<file path="config.mk">
export PLATFORM = ihp-sg13g2
export DESIGN_NAME = mult_sched_flat
export DESIGN_NICKNAME = d
export VERILOG_FILES = /design/src/rtl/mult_sched_pkg.sv /design/src/rtl/mult_sched_if.sv /design/src/rtl/dsp_mult.sv /design/src/rtl/mult_sched_sat_accum.sv /design/src/rtl/mult_sched.sv /design/src/flat_wrapper.sv
export SDC_FILE = /design/constraint.sdc
export NUM_CORES = 1
export LEC_CHECK = 0
export ABC_CLOCK_PERIOD_IN_PS = 18450
export BUFFER_PORTS_ARGS = -buffer_cell sg13g2_buf_4
export CAP_MARGIN = 20
export CORE_MARGIN = 22
export CORE_UTILIZATION = 40
export DETAILED_ROUTE_END_ITERATION = 6
export GPL_ROUTABILITY_DRIVEN = 0
export PLACE_DENSITY = 0.66
export SLEW_MARGIN = 0
export SYNTH_ARGS = -nofsm -noshare
export SYNTH_HDL_FRONTEND = slang
export SYNTH_HIERARCHICAL = 1
export SYNTH_SLANG_ARGS = --single-unit
export TNS_END_PERCENT = 30
</file>
<file path="constraint.sdc">
create_clock -name clk -period 18.45 [get_ports clk]
set_input_delay 3.69 -clock clk [delete_from_list [all_inputs] [get_ports clk]]
set_output_delay 3.69 -clock clk [all_outputs]
set_load 0.03 [all_outputs]
</file>
<file path="src/rtl/mult_sched_pkg.sv">
// Shared types, limits and fixed-point helpers for the time-multiplexed voice multiplier.
// Samples are signed Q1.15.
package mult_sched_pkg;

    localparam int BITS   = 16;
    localparam int AW_MAX = BITS + 5;

    typedef logic signed [BITS-1:0]   sample_t;
    typedef logic signed [AW_MAX-1:0] wide_t;

    typedef enum logic [1:0] {
        IDLE = 2'd0,
        SCAN = 2'd1,
        DONE = 2'd2
    } state_t;

    localparam sample_t SMAX = sample_t'({1'b0, {(BITS-1){1'b1}}});
    localparam sample_t SMIN = sample_t'({1'b1, {(BITS-1){1'b0}}});

    function automatic sample_t sat_clamp(input wide_t a);
        sample_t r;
        if (a > wide_t'(SMAX)) begin
            r = SMAX;
        end else if (a < wide_t'(SMIN)) begin
            r = SMIN;
        end else begin
            r = a[BITS-1:0];
        end
        return r;
    endfunction

    // Q1.15 product, floored; -1 x -1 is the only result that cannot be represented.
    function automatic sample_t q_mul(input sample_t a, input sample_t b);
        logic signed [2*BITS-1:0] full;
        logic signed [2*BITS-1:0] sh;
        sample_t r;
        full = (2*BITS)'(a) * (2*BITS)'(b);
        sh   = full >>> (BITS-1);
        if ((a == SMIN) && (b == SMIN)) begin
            r = SMAX;
        end else begin
            r = sh[BITS-1:0];
        end
        return r;
    endfunction

endpackage

</file>
<file path="src/rtl/mult_sched_if.sv">
// Voice operand / product bus between the voice blocks and the shared-multiplier scheduler.
interface mult_sched_if #(parameter int N = 4);
    import mult_sched_pkg::*;

    logic              sampleTick;
    logic [N*BITS-1:0] xIn;
    logic [N*BITS-1:0] yIn;
    logic [N-1:0]      enaMask;
    logic [N*BITS-1:0] sigOut;
    logic [BITS-1:0]   mixOut;
    logic              busy;
    logic              done;
    logic              overrun;

    modport master (
        output sampleTick, xIn, yIn, enaMask,
        input  sigOut, mixOut, busy, done, overrun
    );

    modport slave (
        input  sampleTick, xIn, yIn, enaMask,
        output sigOut, mixOut, busy, done, overrun
    );

endinterface

</file>
<file path="src/rtl/dsp_mult.sv">
// Signed Q1.15 multiplier shared by all voices.
module dsp_mult
    import mult_sched_pkg::*;
(
    input  sample_t a,
    input  sample_t b,
    output sample_t p
);

    assign p = q_mul(a, b);

endmodule

</file>
<file path="src/rtl/mult_sched_sat_accum.sv">
// Clearable wide accumulator of voice products with a saturating Q1.15 view of the sum.
module mult_sched_sat_accum
    import mult_sched_pkg::*;
#(
    parameter int AW = BITS + 2
) (
    input  logic    clk,
    input  logic    rst,
    input  logic    clr,
    input  logic    en,
    input  sample_t din,
    output sample_t sat
);

    logic signed [AW-1:0] acc_r;

    // Running sum, wide enough that N full-scale products never wrap.
    always_ff @(posedge clk or posedge rst) begin
        if (rst) begin
            acc_r <= {AW{1'b0}};
        end else if (clr) begin
            acc_r <= {AW{1'b0}};
        end else if (en) begin
            acc_r <= acc_r + AW'(din);
        end else begin
            acc_r <= acc_r;
        end
    end

    assign sat = sat_clamp(AW_MAX'(acc_r));

endmodule

</file>
<file path="src/rtl/mult_sched.sv">
// Scheduler that walks N snapshotted voice operand pairs through one dsp_mult per sample
// and publishes all products plus a saturated mix in a single cycle.
module mult_sched
    import mult_sched_pkg::*;
#(
    parameter int N = 4
) (
    input  logic        clk,
    input  logic        rst,
    mult_sched_if.slave bus
);

    localparam int IW = (N > 1) ? $clog2(N) : 1;
    localparam int AW = BITS + $clog2(N);
    localparam logic [IW-1:0] LAST = IW'(N - 1);

    state_t            state_r;
    state_t            state_s;
    logic [IW-1:0]     idx_r;
    sample_t           snap_x_r [N];
    sample_t           snap_y_r [N];
    logic [N-1:0]      ena_r;
    sample_t           work_r [N];
    logic [N*BITS-1:0] sig_r;
    logic [N*BITS-1:0] sig_pack_s;
    sample_t           mix_r;
    logic              done_r;
    logic              pending_r;
    logic              pending_s;
    logic              overrun_r;
    logic              overrun_s;
    logic              capture_s;
    logic              step_s;
    logic              publish_s;
    sample_t           mul_p_s;
    sample_t           prod_s;
    sample_t           sat_s;

    dsp_mult u_mult (
        .a (snap_x_r[idx_r]),
        .b (snap_y_r[idx_r]),
        .p (mul_p_s)
    );

    assign prod_s = ena_r[idx_r] ? mul_p_s : sample_t'({BITS{1'b0}});

    mult_sched_sat_accum #(.AW(AW)) u_accum (
        .clk (clk),
        .rst (rst),
        .clr (capture_s),
        .en  (step_s),
        .din (prod_s),
        .sat (sat_s)
    );

    // Next state, datapath strobes and the pending/overrun bookkeeping for ticks seen while busy.
    always_comb begin
        state_s   = state_r;
        capture_s = 1'b0;
        step_s    = 1'b0;
        publish_s = 1'b0;
        pending_s = pending_r;
        overrun_s = overrun_r;
        case (state_r)
            IDLE: begin
                if (bus.sampleTick) begin
                    capture_s = 1'b1;
                    state_s   = SCAN;
                end else begin
                    state_s   = IDLE;
                end
            end
            SCAN: begin
                step_s = 1'b1;
                if (bus.sampleTick && pending_r) begin
                    overrun_s = 1'b1;
                end else if (bus.sampleTick) begin
                    pending_s = 1'b1;
                end else begin
                    pending_s = pending_r;
                end
                if (idx_r == LAST) begin
                    state_s = DONE;
                end else begin
                    state_s = SCAN;
                end
            end
            DONE: begin
                // A tick landing on DONE restarts directly; with one already pending it is the lost one.
                publish_s = 1'b1;
                pending_s = 1'b0;
                if (bus.sampleTick && pending_r) begin
                    overrun_s = 1'b1;
                end else begin
                    overrun_s = overrun_r;
                end
                if (pending_r || bus.sampleTick) begin
                    capture_s = 1'b1;
                    state_s   = SCAN;
                end else begin
                    state_s   = IDLE;
                end
            end
            default: begin
                state_s = IDLE;
            end
        endcase
    end

    // State, round index and tick bookkeeping registers.
    always_ff @(posedge clk or posedge rst) begin
        if (rst) begin
            state_r   <= IDLE;
            idx_r     <= {IW{1'b0}};
            pending_r <= 1'b0;
            overrun_r <= 1'b0;
        end else begin
            state_r   <= state_s;
            pending_r <= pending_s;
            overrun_r <= overrun_s;
            if (capture_s) begin
                idx_r <= {IW{1'b0}};
            end else if (step_s) begin
                idx_r <= (idx_r == LAST) ? {IW{1'b0}} : idx_r + IW'(1);
            end else begin
                idx_r <= idx_r;
            end
        end
    end

    // Operand snapshot and per-voice working products.
    always_ff @(posedge clk or posedge rst) begin
        if (rst) begin
            ena_r <= {N{1'b0}};
            for (int k = 0; k < N; k++) begin
                snap_x_r[k] <= sample_t'({BITS{1'b0}});
                snap_y_r[k] <= sample_t'({BITS{1'b0}});
                work_r[k]   <= sample_t'({BITS{1'b0}});
            end
        end else begin
            if (capture_s) begin
                ena_r <= bus.enaMask;
                for (int k = 0; k < N; k++) begin
                    snap_x_r[k] <= bus.xIn[k*BITS +: BITS];
                    snap_y_r[k] <= bus.yIn[k*BITS +: BITS];
                end
            end else begin
                ena_r <= ena_r;
            end
            if (step_s) begin
                work_r[idx_r] <= prod_s;
            end else begin
                work_r[idx_r] <= work_r[idx_r];
            end
        end
    end

    // Flatten the working registers into the packed output layout.
    always_comb begin
        sig_pack_s = {(N*BITS){1'b0}};
        for (int k = 0; k < N; k++) begin
            sig_pack_s[k*BITS +: BITS] = work_r[k];
        end
    end

    // Published outputs; all voices and the mix change together on the done pulse.
    always_ff @(posedge clk or posedge rst) begin
        if (rst) begin
            sig_r  <= {(N*BITS){1'b0}};
            mix_r  <= sample_t'({BITS{1'b0}});
            done_r <= 1'b0;
        end else if (publish_s) begin
            sig_r  <= sig_pack_s;
            mix_r  <= sat_s;
            done_r <= 1'b1;
        end else begin
            sig_r  <= sig_r;
            mix_r  <= mix_r;
            done_r <= 1'b0;
        end
    end

    assign bus.sigOut  = sig_r;
    assign bus.mixOut  = mix_r;
    assign bus.done    = done_r;
    assign bus.busy    = (state_r != IDLE);
    assign bus.overrun = overrun_r;

endmodule

</file>
<file path="src/flat_wrapper.sv">
// flat-port wrapper written by rule: the top's interface ports become plain ports
module mult_sched_flat import mult_sched_pkg::*;
#(
    parameter int N = 4
)
  (clk, rst, bus_sampleTick, bus_xIn, bus_yIn, bus_enaMask, bus_sigOut, bus_mixOut, bus_busy, bus_done, bus_overrun);
  mult_sched_if #(.N(N)) bus_i ();
  input  logic clk;
  input  logic rst;
  input wire logic [$bits(bus_i.sampleTick)-1:0] bus_sampleTick;
  input wire logic [$bits(bus_i.xIn)-1:0] bus_xIn;
  input wire logic [$bits(bus_i.yIn)-1:0] bus_yIn;
  input wire logic [$bits(bus_i.enaMask)-1:0] bus_enaMask;
  output wire logic [$bits(bus_i.sigOut)-1:0] bus_sigOut;
  output wire logic [$bits(bus_i.mixOut)-1:0] bus_mixOut;
  output wire logic [$bits(bus_i.busy)-1:0] bus_busy;
  output wire logic [$bits(bus_i.done)-1:0] bus_done;
  output wire logic [$bits(bus_i.overrun)-1:0] bus_overrun;
  assign bus_i.sampleTick = bus_sampleTick;
  assign bus_i.xIn = bus_xIn;
  assign bus_i.yIn = bus_yIn;
  assign bus_i.enaMask = bus_enaMask;
  assign bus_sigOut = bus_i.sigOut;
  assign bus_mixOut = bus_i.mixOut;
  assign bus_busy = bus_i.busy;
  assign bus_done = bus_i.done;
  assign bus_overrun = bus_i.overrun;
  mult_sched #(.N(N)) u_core (.clk(clk), .rst(rst), .bus(bus_i));
endmodule
</file>
==> metrics <==
cell mode on critical path o21ai_1; Die Height 396 microns; HPWL after detailed placement 85500 microns; Core ar. 124000 sq um; CP Data Required Time 18.60 ns; most common cell in the synthesized netlist nand2_1; total gr overflow 0; Post-Syn Area 49700 sq um; Area Growth Syn to Fin 7.27%; clock tree buffer depth 3; Final Max Slew Viols 0; Yosys warning total 6; Clock Latency Late Sink 0.28 ns; ranking of synthesized cells by area dfrbpq_1 (30%), xnor2_1 (12%), mux2_1 (10%); postcts setup bufs 0; Max-cap violations 0; initial DRC count 1143; post-route cell area 53300 sq um; Worst Setup End Kind register; register bit total from synthesis 301; Synth Instances 3402; Avg Inst Size Synth 14.6 sq um; crit path max fanout 8; Via density 6.39; RSZ-0062 raised after global routing no; Seq/Total Area, Yosys 0.297; Placed Instance Area 51100 sq um; Hold Vio Cnt, Final 0; Tmin final 7.30 ns; Total Routed Length 103000 microns; die area 157000 sq um; Clock Skews 0.0111 ns; DRC 0; Hold Crit Class register to register; cell with the largest stage delay on the worst path buf_1; vias in the first global route 23200; final setup TNS 0 ns; Least-Margin Pin Slew 0.459 ns; IO buf count 217; first-pass GRT wire length 157000 microns; IO Count 218; largest net degree at the start of global routing 9; critical path launch point type register; net count after synthesis 3537; Max-slew headroom 0.817; post_cts resized 0; root buffer cell buf_16; final antenna-violating net count 0; H-tree Lvls 3; Taps Inserted 0; ANT cells 0; share of cells above drive strength 1 0.0807; cts hold-fix bufs 0; clock-pin slew on the worst setup and hold paths 0.02 ns; Detail Route Metal4 WL 2190 microns; Metal3 Wirelength 47200 microns; post-synth top area cell dfrbpq_1; Initial Utilization 0.401; f_max 137 MHz; initial antenna violation count 0; Final Core Density 0.430; pins over their fanout limit 0; row cnt 93; Clock Sinks 301; TritonCTS Buffers 47; top cells by count, synth nand2_1 (477), xnor2_1 (395), dfrbpq_1 (301); GRT Overall Usage 0.0824; worst hold margin 0.295 ns; Die W 396 microns; Crit path largest cell delay 0.40 ns; TritonRoute pass-1 iters 5; Metal2 WL 53300 microns; number of different library cells in the post-synthesis netlist 41; final worst-path cycle share 0.396; WP data arrival 7.45 ns; final layout net count 3766; crit path kind register to register; Final setup viols 0; WL/cell 28.3 microns; TritonCTS clock tree built; status finished clean; Synth top area share 0.297; via count 23200; top_reg_cell synth dfrbpq_1
-- kinds of logic (layout without fill, tap and decap cells) --
family | count (synthesis) | in the layout | synth area share
AND/OR/NAND/NOR | 1238 | 1238 | 0.209
buffers and inverters | 385 | 615 | 0.0839
multiplexers | 313 | 313 | 0.128
XOR/XNOR | 531 | 531 | 0.155
flip-flops | 301 | 301 | 0.297
AO/OA/AOI/OAI | 634 | 634 | 0.127
-- stage by stage --
step,worst slack (ns),std cells
after floorplan,9.78,3402
after global placement,11.42,3582
after detailed placement,11.21,3582
after CTS,11.16,3632
after global routing,10.42,3632
final,11.15,3632
-- per-layer routing --
metal   global-route usage  part of all wire
Metal4            0.000106             0.021
Metal2               0.198              0.52
Metal3               0.137              0.46
Metal5                   0           0.00018
-- critical path: cells and delay by family (launching register included) --
kind / cells / cell delay [ns]
xor gates and xnor gates: 7 / 1.19
DFF: 1 / 0.30
muxes: 2 / 0.55
AOI/OAI and AO/OA: 15 / 2.74
and+or+nand+nor: 7 / 1.08
buffers and inverters: 6 / 1.28
-- registers in the layout, indices dropped and copies added (netlist names) --
| register | cells |
|---|---|
| u_core/bus.sigOut | 64 |
| u_core/state_r | 2 |
| u_core/idx_r | 2 |
| u_core/bus.done | 1 |
| u_core/u_accum/acc_r | 18 |
| u_core/snap_y_r | 64 |
| u_core/bus.mixOut | 16 |
| u_core/ena_r | 4 |
| u_core/bus.overrun | 1 |
| u_core/snap_x_r | 64 |
| u_core/pending_r | 1 |
| u_core/sig_pack_s | 64 |
-- path summary, 6_finish.rpt --
check / slack [ns] / from / endpoint / depth (start not counted)
min in group asynchronous: 3.71 / rst / u_core/u_accum/acc_r[9]$_DFFE_PP0P_ / 2
min reg2reg: 0.29 / u_core/sig_pack_s[16]$_DFFE_PP0P_ / u_core/sig_pack_s[16]$_DFFE_PP0P_ / 2
max reg2reg: 11.15 / u_core/idx_r[0]$_DFFE_PP0P_ / u_core/u_accum/acc_r[16]$_DFFE_PP0P_ / 37
max in group asynchronous: 13.14 / rst / u_core/sig_pack_s[1]$_DFFE_PP0P_ / 8
max: 11.15 / u_core/idx_r[0]$_DFFE_PP0P_ / u_core/u_accum/acc_r[16]$_DFFE_PP0P_ / 37
min: 0.29 / u_core/sig_pack_s[16]$_DFFE_PP0P_ / u_core/sig_pack_s[16]$_DFFE_PP0P_ / 2
-- area by class of cell --
| class | instances | area [sq um] |
|---|---|---|
| timing repair buffer | 485 | 5090 |
| fill | 7486 | 70500 |
| sequential | 301 | 14700 |
| multi-input combinational | 2716 | 30800 |
| inverter | 80 | 443 |
| clock buffer | 50 | 2250 |
-- layout by cell type, fill, tap and decap left out, types with 136 or more instances in the layout --
master and n:
a21oi_1 169, and2_1 148, buf_1 268, buf_4 217
dfrbpq_1 301, mux2_1 280, nand2_1 477, nor2_1 213
o21ai_1 289, xnor2_1 395, xor2_1 136
Power is not shown: default switching activity piles up to over one toggle a cycle in this logic, so the estimate is an artifact.
